--- src/rtl/mult_pkg.sv ---
// Shared constants for the sequential shift-and-add multiplier.
//   WIDTH_DEF : default operand width
//   CNT_W     : iteration counter width for the default operand width
//   state_e   : control FSM encoding (IDLE/RUN/DONE)
package mult_pkg;

  localparam int unsigned WIDTH_DEF = 16;
  localparam int unsigned CNT_W     = $clog2(WIDTH_DEF) + 1;

  typedef enum logic [1:0] {
    IDLE = 2'd0,
    RUN  = 2'd1,
    DONE = 2'd2
  } state_e;

endpackage

--- src/rtl/add_ripple.sv ---
// WIDTH-bit ripple-carry adder built from full adders (two half adders + OR).
// Ports:
//   x, y : addends
//   s    : WIDTH-bit sum
//   cout : carry out of the MSB
module add_ripple
  import mult_pkg::*;
#(
  parameter int unsigned WIDTH = WIDTH_DEF
) (
  input  logic [WIDTH-1:0] x,
  input  logic [WIDTH-1:0] y,
  output logic [WIDTH-1:0] s,
  output logic             cout
);

  logic [WIDTH:0]   c;
  logic [WIDTH-1:0] h1_s;
  logic [WIDTH-1:0] h1_c;
  logic [WIDTH-1:0] h2_c;

  assign c[0] = 1'b0;

  // One full adder per bit: half adder on x/y, half adder with carry-in, OR of carries.
  for (genvar i = 0; i < WIDTH; i++) begin : g_fa
    assign h1_s[i]  = x[i] ^ y[i];
    assign h1_c[i]  = x[i] & y[i];
    assign s[i]     = h1_s[i] ^ c[i];
    assign h2_c[i]  = h1_s[i] & c[i];
    assign c[i+1]   = h1_c[i] | h2_c[i];
  end

  assign cout = c[WIDTH];

endmodule

--- src/rtl/mult16_seq.sv ---
// Sequential unsigned shift-and-add multiplier, one partial product per cycle.
// Ports:
//   clk, rst : clock (rising edge), asynchronous active-high reset
//   start    : request, accepted in IDLE or DONE
//   a, b     : multiplicand / multiplier, captured on the accepting edge
//   busy     : multiplication in progress
//   done     : one-cycle pulse when product is updated
//   product  : 2*WIDTH-bit result, held until the next completion
//   hi_nz    : product high half is nonzero
module mult16_seq
  import mult_pkg::*;
#(
  parameter int unsigned WIDTH = WIDTH_DEF
) (
  input  logic               clk,
  input  logic               rst,
  input  logic               start,
  input  logic [WIDTH-1:0]   a,
  input  logic [WIDTH-1:0]   b,
  output logic               busy,
  output logic               done,
  output logic [2*WIDTH-1:0] product,
  output logic               hi_nz
);

  localparam int unsigned CW = $clog2(WIDTH) + 1;

  state_e             state_q;
  logic [WIDTH-1:0]   mcand_q;
  logic [2*WIDTH-1:0] acc_q;
  logic [2*WIDTH-1:0] acc_d;
  logic [CW-1:0]      count_q;
  logic               busy_q;
  logic               done_q;
  logic [2*WIDTH-1:0] product_q;
  logic               hi_nz_q;

  logic [WIDTH-1:0]   addend;
  logic [WIDTH-1:0]   sum;
  logic               carry;
  logic               last_c;

  // Partial product is the multiplicand when the current multiplier LSB is set.
  assign addend = acc_q[0] ? mcand_q : '0;

  add_ripple #(.WIDTH(WIDTH)) u_add (
    .x    (acc_q[2*WIDTH-1:WIDTH]),
    .y    (addend),
    .s    (sum),
    .cout (carry)
  );

  // Shift right while keeping the adder carry as the new MSB.
  assign acc_d  = {carry, sum, acc_q[WIDTH-1:1]};
  assign last_c = (count_q == CW'(WIDTH - 1));

  // Control FSM and datapath registers.
  always_ff @(posedge clk or posedge rst) begin
    if (rst) begin
      state_q   <= IDLE;
      mcand_q   <= '0;
      acc_q     <= '0;
      count_q   <= '0;
      busy_q    <= 1'b0;
      done_q    <= 1'b0;
      product_q <= '0;
      hi_nz_q   <= 1'b0;
    end else begin
      done_q <= 1'b0;
      unique case (state_q)
        IDLE, DONE: begin
          if (start) begin
            mcand_q <= a;
            acc_q   <= {WIDTH'(0), b};
            count_q <= '0;
            busy_q  <= 1'b1;
            state_q <= RUN;
          end else begin
            state_q <= IDLE;
          end
        end
        RUN: begin
          acc_q   <= acc_d;
          count_q <= count_q + CW'(1);
          if (last_c) begin
            product_q <= acc_d;
            hi_nz_q   <= |acc_d[2*WIDTH-1:WIDTH];
            busy_q    <= 1'b0;
            done_q    <= 1'b1;
            state_q   <= DONE;
          end
        end
        default: state_q <= IDLE;
      endcase
    end
  end

  assign busy    = busy_q;
  assign done    = done_q;
  assign product = product_q;
  assign hi_nz   = hi_nz_q;

endmodule

--- config.mk ---
export PLATFORM = ihp-sg13g2
export DESIGN_NAME = mult16_seq
export DESIGN_NICKNAME = d
export VERILOG_FILES = /design/src/rtl/mult_pkg.sv /design/src/rtl/add_ripple.sv /design/src/rtl/mult16_seq.sv
export SDC_FILE = /design/constraint.sdc
export NUM_CORES = 1
export LEC_CHECK = 0
export BUFFER_PORTS_ARGS = -buffer_cell sg13g2_buf_4
export CORE_AREA = 18 18 133 182
export CTS_BUF_LIST = sg13g2_buf_4 sg13g2_buf_8
export DETAILED_ROUTE_END_ITERATION = 16
export DIE_AREA = 0 0 151 200
export GPL_TIMING_DRIVEN = 0
export PLACE_DENSITY = 0.63
export SLEW_MARGIN = 10
export SYNTH_ARGS = -nofsm -noshare
export SYNTH_HDL_FRONTEND = slang
export SYNTH_HIERARCHICAL = 1
export SYNTH_SLANG_ARGS = --single-unit
--- constraint.sdc ---
create_clock -name clk -period 3.25 [get_ports clk]
set_input_delay 0.65 -clock clk [delete_from_list [all_inputs] [get_ports clk]]
set_output_delay 0.65 -clock clk [all_outputs]
set_load 0.1 [all_outputs]
==> results_dict.tcl, run 1 <==
set metrics [dict create \
    finalCriticalPeriod_ps 2794 \
    synth_area_sq_um 8174 \
    period_share_pct 85.98 \
    final_nets 546 \
    wl_metal4_um 272 \
    die_h_um 200 \
    seqPwrFrac_pct 46.6 \
    core_sq_um 18650 \
    num_antenna_cells 0 \
    cts_hold_buf 0 \
    htreeDepth 4 \
    slew_viol_final 0 \
    synth_top_area_share_pct 53.94 \
    dp_hpwl_mm 11.52 \
    synth_ff_type "dfrbpq_1" \
    final_core_util_pct 52.74 \
    arrival_ps 2910 \
    synthTopCellsByArea "dfrbpq_1, mux2_1, xnor2_1, and2_1, o21ai_1" \
    layout_commonest_cell "dfrbpq_1" \
    clock_latency_ps 230 \
    synthCells 392 \
    setup_viol 0 \
    cts_root_buffer "buf_8" \
    comb_power_share_pct 40.5 \
    drc 0 \
    synth_largest_area_cell "dfrbpq_1" \
    drt_iter0_drc 204 \
    failed_checks "fanout limit" \
    dieWidth_um 151 \
    rsz0062_at_grt "false" \
    drt_pass1_iterations 4 \
    p_int_mw 3.424 \
    instances_no_fill 515 \
    detail_route.wl_per_cell_um 28.61 \
    vias_per_cell 6.144 \
    finClkSkew_ps 4.095 \
    ant_nets 0 \
    path_clk_slew_ps 30 \
    numCtsBuffers 17 \
    avgSynthCellArea_sq_um 20.85 \
    p_leak_nw 622.1 \
    drv_fanout 1 \
    powerDensity_nw_per_um2 521.7 \
    crit_required_ps 3360 \
    relSlewSlack_pct 84.71 \
    grt_max_degree 17 \
    clkPwrFrac_pct 12.9 \
    drive_gt1_share_pct 20.39 \
    switchingPower_mw 1.706 \
    switching_share_pct 33.25 \
    hold_violations 0 \
    dr_wl_metal3_mm 5.993 \
    setup-tns-final_ps 0 \
    vdd_drop_max_mv 4.622 \
    tritoncts "done" \
    clk_path_buf_depth 2 \
    grt_pass1_vias 3386 \
    dp_cells 492 \
    ios 70 \
    power_mw 5.130 \
    cts_setup_buffers 0 \
    status "complete, but fails checks" \
    worst_pin_slew_ps 383.3 \
    maxClockFrequency_ghz 0.3579 \
    synthesis.nets 427 \
    num_vias 3164 \
    clock_sinks 90 \
    start_util_pct 43.84 \
    row_count 43 \
    gp_congestion 0.4962 \
    cp_max_fo 8 \
    area_delta_synth_final_pct 20.31 \
    yosys_warnings 4 \
    wl_metal2_mm 8.468 \
    tapCellCount 0 \
    ys_seq_elements 90 \
    cts-resized-gates 0 \
    antenna_found_initial 0 \
    portBuffers 69 \
    ys_types 34 \
    synth-seq-area-share_pct 53.94 \
    final_cell_mix "dfrbpq_1, mux2_1, buf_4" \
    path_class "flip-flop to flip-flop" \
    startpoint_type "flip-flop" \
    grt_first_pass_wirelength_mm 23.08 \
    grt.total_usage_pct 6.941 \
    min_path_type "flip-flop to flip-flop" \
    dieArea_sq_um 30200 \
    cap_violations 0 \
    wl_mm 14.74 \
    rrSetupSlack_ps 460 \
    fin_worst_hold_slack_ps 299.9 \
    worstSetupEndpointType "flip-flop" \
    overflow 0 \
]
==> cell families after synthesis <==
group,count (synthesis),synth area share [%]
compound gates,60,7.473
xor+xnor,32,5.683
buf+inv,43,5.128
flops,90,53.94
mux,81,17.98
simple gates,86,9.790
==> synth_stat cells, types with 5 or more instances <==
master / n
a21o_1: 5
a21oi_1: 12
a22oi_1: 18
and2_1: 23
buf_2: 6
dfrbpq_1: 90
inv_1: 27
mux2_1: 81
nand2_1: 13
nor2_1: 13
nor3_1: 5
o21ai_1: 22
or2_1: 5
xnor2_1: 21
xor2_1: 11
==> registers in the layout, indices dropped and copies added (netlist names) <==
register and cells:
acc_q 32, product 32, mcand_q 16, count_q 5, state_q 2, busy 1
done 1, hi_nz 1
==> power groups by stage <==
| stage | registers, mW | logic (mW) | clock network [mW] |
|---|---|---|---|
| finish | 2.39 | 2.08 | 0.664 |
| global route | 2.43 | 2.26 | 0.719 |
| CTS | 2.39 | 2.09 | 0.680 |
| detailed placement | 2.41 | 2.08 | 0 |
| global placement | 2.41 | 2.01 | 0 |
| floorplan | 2.81 | 1.15 | 0 |
==> per-layer routing <==
metal   GRT usage (%)  share of wire [%]
Metal4         0.1643                1.8
Metal3          10.06                 41
Metal2          18.39                 57
Metal5              0                  0
==> cell type report <==
cell class	count	area (sq um)
flip-flops and latches	90	4409
clock inverters	6	32.66
inverters	27	147.0
multi-input cells	259	3346
fillers	1021	8813
repair buffers	100	1227
plain buffers	16	272.2
clock buffers	17	401.0
==> through the flow <==
stage          cell area [sq um]  worst slack (ps)
2_1_floorplan               8174             837.3
3_3_place_gp                9175             175.2
3_5_place_dp                9400             478.0
4_1_cts                     9834             439.9
5_1_grt                     9834             180.5
6_report                    9834             455.5
==> critical path: stages (launching register included) <==
cell      delay (ps)
dfrbpq_1         170
buf_1            180
buf_1            140
and2_1           130
inv_1             50
or4_1            230
a221oi_1         260
or4_2            220
nand4_1          110
and2_1           110
a221oi_1         210
o21ai_1          110
a21o_1           150
xnor2_1          160
nor4_1           170
nand4_1          140
mux2_1           130
==> worst paths after layout <==
path / from / to / cells past startpoint
setup / recovery: acc_q[0] / hi_nz / 16
hold / removal: count_q[4] / state_q[1] / 1
setup reg to reg: acc_q[0] / hi_nz / 16
hold reg to reg: count_q[4] / state_q[1] / 1
max in group asynchronous: rst / count_q[3] / 5
min in group asynchronous: rst / busy / 4
Note: power is estimated with default switching activity, not from simulation.
==> inputs of run 2 (changes only) <==
==> constraint.sdc (replaced) <==
create_clock -name clk -period 2.9 [get_ports clk]
set_input_delay 0.58 -clock clk [delete_from_list [all_inputs] [get_ports clk]]
set_output_delay 0.58 -clock clk [all_outputs]
set_load 0.1 [all_outputs]
==> results_dict.tcl, run 2 (synthesized netlist as in run 1, its figures left out) <==
set metrics [dict create \
    final_nets 549 \
    crit_required_ps 3010 \
    slew_viol_final 0 \
    drive_gt1_share_pct 20.66 \
    vias_per_cell 6.154 \
    p_leak_nw 621.0 \
    overflow 0 \
    relSlewSlack_pct 84.76 \
    clock_latency_ps 230 \
    core_sq_um 18650 \
    drv_fanout 1 \
    grt_pass1_vias 3386 \
    startpoint "acc_q[0]" \
    worst_pin_slew_ps 382.0 \
    tapCellCount 0 \
    status "complete, but fails checks" \
    setup_ws_ps 230.8 \
    failed_checks "fanout limit" \
    detail_route.wl_per_cell_um 28.54 \
    cp-endpoint "hi_nz" \
    tritoncts "done" \
    cts_root_buffer "buf_8" \
    final_cell_mix "dfrbpq_1, mux2_1, buf_4" \
    drc 0 \
    start_util_pct 43.84 \
    period_share_pct 92.04 \
    numCtsBuffers 17 \
    cp_max_fo 8 \
    grt_first_pass_wirelength_mm 23.08 \
    vdd_drop_max_mv 5.178 \
    dp_hpwl_mm 11.52 \
    arrival_ps 2780 \
    area_delta_synth_final_pct 20.62 \
    dieArea_sq_um 30200 \
    ant_nets 0 \
    dieWidth_um 151 \
    cap_violations 0 \
    finClkSkew_ps 3.244 \
    num_antenna_cells 0 \
    worstSetupEndpointType "flip-flop" \
    clock_sinks 90 \
    hold_violations 0 \
    startpoint_type "flip-flop" \
    rr_worst_depth 15 \
    row_count 43 \
    portBuffers 69 \
    min_path_type "flip-flop to flip-flop" \
    htreeDepth 4 \
    setup_viol 0 \
    cts_hold_buf 0 \
    clk_path_buf_depth 2 \
    finalCriticalPeriod_ps 2669 \
    rsz0062_at_grt "false" \
    grt_max_degree 17 \
    powerDensity_nw_per_um2 584.8 \
    num_vias 3188 \
    ios 70 \
    worstReg2RegEnd "hi_nz" \
    path_class "flip-flop to flip-flop" \
    gp_congestion 0.4962 \
    path_clk_slew_ps 30 \
    antenna_found_initial 0 \
    r2r-start "acc_q[0]" \
    rrSetupSlack_ps 230 \
    grt.total_usage_pct 6.941 \
    die_h_um 200 \
    wl_mm 14.78 \
    pre_cts_ws_ps 128.0 \
    layout_commonest_cell "dfrbpq_1" \
    drt_pass1_iterations 4 \
    fin_worst_hold_slack_ps 300.4 \
    final.fill_count 1017 \
    maxClockFrequency_ghz 0.3747 \
    drt_iter0_drc 186 \
]
==> run 2: cell types whose count changed in the layout (fill, tap and decap cells not counted), sizes merged <==
| cell | delta |
|---|---|
| buf | +3 |
==> run 2: layout make-up <==
| class | count | area, sq um | area share [%] |
|---|---|---|---|
| buffer | 15 | 264.9 | 2.687 |
| clock buffer | 17 | 401.0 | 4.067 |
| clock inverter | 6 | 32.66 | 0.3312 |
| inverter | 27 | 147.0 | 1.491 |
| multi-input combinational | 259 | 3346 | 33.93 |
| sequential | 90 | 4411 | 44.74 |
| timing repair buffer | 104 | 1257 | 12.75 |
==> run 2: how the worst min path moves through the flow <==
stage | start | end | slack [ps] | depth (start not counted)
after floorplan | count_q[4] | state_q[1] | 270 | 1
after global placement | count_q[4] | state_q[1] | 290 | 1
after detailed placement | count_q[4] | state_q[1] | 290 | 1
after CTS | count_q[4] | state_q[1] | 300 | 1
after global routing | count_q[4] | state_q[1] | 320 | 1
final | count_q[4] | state_q[1] | 300 | 1
==> run 2: repair_timing <==
item	in CTS	in global routing
endpoints found under the setup margin	0	1
resized for setup	0	1
setup buffers	0	4
==> run 2: power by group <==
part	switching, mW	total [mW]	internal [mW]
Sequential	0.253	2.69	2.44
Combinational	1.35	2.33	0.978
Clock	0.311	0.745	0.433
Total	1.92	5.77	3.85
==> run 2: worst max-delay path, cell delays in order (launching register included) <==
cell      delay [ps]
dfrbpq_2         250
buf_1            110
and2_1           130
inv_1             50
or4_1            240
a221oi_1         250
or4_2            200
nand4_1          110
and2_1           110
a221oi_1         220
o21ai_1          110
a21o_1           150
xnor2_1          160
nor4_1           180
nand4_1          140
mux2_1           130
==> run 2: per-layer routing <==
| layer | wire [um] | global-route usage (%) | part of all wire, % |
|---|---|---|---|
| Metal5 | 0 | 0 | 0 |
| Metal4 | 311 | 0.1643 | 2.1 |
| Metal3 | 5988 | 10.06 | 41 |
| Metal2 | 8484 | 18.39 | 57 |
==> run 2: stage by stage <==
step / cell area (sq um) / instances / TNS [ps] / total power, mW / utilization (%)
detailed placement: 9400 / 492 / 0 / 5.028 / 50.41
finish: 9859 / 518 / 0 / 5.765 / 52.88
global route: 9859 / 518 / 0 / 6.074 / 52.88
floorplan: 8174 / 392 / 0 / 4.430 / -
CTS: 9834 / 515 / 0 / 5.791 / 52.74
global placement: 9175 / 461 / -6650 / 4.954 / 49.21
==> inputs of run 3 (changes only) <==
--- a/config.mk
+++ b/config.mk
@@ -6,12 +6,13 @@
 export NUM_CORES = 1
 export LEC_CHECK = 0
 export BUFFER_PORTS_ARGS = -buffer_cell sg13g2_buf_4
-export CORE_AREA = 18 18 133 182
+export CORE_AREA = 18 18 120 163
 export CTS_BUF_LIST = sg13g2_buf_4 sg13g2_buf_8
+export CTS_CLUSTER_DIAMETER = 100
 export DETAILED_ROUTE_END_ITERATION = 16
-export DIE_AREA = 0 0 151 200
+export DIE_AREA = 0 0 138 181
 export GPL_TIMING_DRIVEN = 0
-export PLACE_DENSITY = 0.63
+export PLACE_DENSITY = 0.78
 export SLEW_MARGIN = 10
 export SYNTH_ARGS = -nofsm -noshare
 export SYNTH_HDL_FRONTEND = slang
==> results_dict.tcl, run 3 (synthesized netlist as in run 1, its figures left out) <==
set metrics [dict create \
    status "complete, but fails checks" \
    failed_checks "fanout limit" \
    comb_power_share_pct 40.6 \
    final_cell_mix "dfrbpq_1, mux2_1, buf_4" \
    drt_iter0_drc 120 \
    cts_root_buffer "buf_8" \
    seqPwrFrac_pct 46.6 \
    layout_commonest_cell "dfrbpq_1" \
    numCtsBuffers 17 \
    detail_route.wl_per_cell_um 27.94 \
    placed_cell_area_sq_um 9400 \
    path_clk_slew_ps 30 \
    antenna_found_initial 0 \
    die_h_um 181 \
    drc 0 \
    relSlewSlack_pct 85.37 \
    final_nets 545 \
    grt_pass1_vias 3412 \
    grt_max_degree 17 \
    start_util_pct 55.92 \
    switching_share_pct 33.53 \
    rsz0062_at_grt "false" \
    powerDensity_nw_per_um2 587.2 \
    period_share_pct 91.37 \
    cp_num_buf_inv 2 \
    cp_max_fo 8 \
    dr_wl_metal3_mm 5.883 \
    wl_mm 14.36 \
    ant_nets 0 \
    fin_worst_hold_slack_ps 306.9 \
    row_count 38 \
    dp_hpwl_mm 11.21 \
    cp_slowest_cell "dfrbpq_1" \
    crit_required_ps 3010 \
    vias_per_cell 6.230 \
    portBuffers 69 \
    clkPwrFrac_pct 12.8 \
    arrival_ps 2760 \
    p_int_mw 3.839 \
    slowest_delay_ps 300 \
    tritoncts "done" \
    drt_pass1_iterations 4 \
    finClkSkew_ps 3.455 \
    finalCriticalPeriod_ps 2650 \
    maxClockFrequency_ghz 0.3774 \
    slew_viol_final 0 \
    gp_congestion 0.4741 \
    overflow 0 \
    drive_gt1_share_pct 20.62 \
    final.fill_count 678 \
    worstSetupEndpointType "flip-flop" \
    htreeDepth 4 \
    cts_setup_buffers 0 \
    clock_sinks 90 \
    switchingPower_mw 1.937 \
    setup_viol 0 \
    tapCellCount 0 \
    worst_pin_slew_ps 366.9 \
    startpoint_type "flip-flop" \
    wl_metal2_mm 8.178 \
    hold_violations 0 \
    grt_first_pass_wirelength_mm 23.09 \
    clock_latency_ps 230 \
    cap_violations 0 \
    critPathTopFamily "simple AND/OR/NAND/NOR gates" \
    clk_path_buf_depth 2 \
    core_sq_um 14620 \
    path_class "flip-flop to flip-flop" \
    wl_metal4_um 291 \
    p_leak_nw 375.6 \
    vdd_drop_max_mv 7.581 \
    num_antenna_cells 0 \
    area_delta_synth_final_pct 20.36 \
    ios 70 \
    power_mw 5.776 \
    dieWidth_um 138 \
    dieArea_sq_um 24980 \
    drv_fanout 1 \
    min_path_type "flip-flop to flip-flop" \
    grt.total_usage_pct 8.268 \
    cp_cell_sequence "buf_1, and2_1, inv_1, or4_1, a221oi_1, or4_2, nand4_1, and2_1, a221oi_1, o21ai_1, a21o_1, xnor2_1, nor4_2, nand4_1, mux2_1" \
    num_vias 3202 \
    final_area_sq_um 9838 \
]
## run 3: stage by stage
stage,TNS [ps],util [%],worst slack [ps],std cells
finish,0,67.30,250.3,514
floorplan,0,-,508.8,392
global placement,-3242,62.77,-61.31,461
global route,0,67.30,28.64,514
detailed placement,0,64.31,191.5,492
CTS,0,67.28,162.8,515
## run 3: cell type report
type / instances / area [sq um] / share of cell area (%)
Sequential cell: 90 / 4409 / 44.82
Multi-Input combinational cell: 259 / 3357 / 34.12
Timing Repair Buffer: 100 / 1227 / 12.47
Clock buffer: 17 / 401.0 / 4.076
Buffer: 15 / 264.9 / 2.693
Inverter: 27 / 147.0 / 1.494
Clock inverter: 6 / 32.66 / 0.3320
## run 3: per-layer routing
metal	global-route usage (%)	part of all wire, %
Metal2	22.03	57
Metal3	12.18	41
Metal4	0.1112	2.0
Metal5	0	0.042
## run 3: final timing paths
kind	cells past startpoint	startpoint	slack, ps	endpoint
max	15	acc_q[0]	250	hi_nz
min	2	busy	310	busy
max reg2reg	15	acc_q[0]	250	hi_nz
min reg2reg	2	busy	310	busy
max in group asynchronous	6	rst	1400	acc_q[23]
min in group asynchronous	3	rst	740	product[26]
## run 3: tightest hold or removal path: stages (launching register included)
cell	delay [ps]
dfrbpq_1	180
inv_1	40
o21ai_1	50
## run 3: power groups by stage
stage	sequential, mW	clock [mW]	combinational, mW
after floorplan	3.14	0	1.29
after global placement	2.69	0	2.24
after detailed placement	2.70	0	2.32
after CTS	2.69	0.754	2.35
after global routing	2.74	0.802	2.52
final	2.69	0.737	2.35
## run 3: repair_timing
action / 4_1_cts / 5_1_grt
hold buffers: 0 / 0
hold endpoints to repair: 0 / 0
endpoints found under the setup margin: 0 / 1
gates resized for setup: 0 / 1
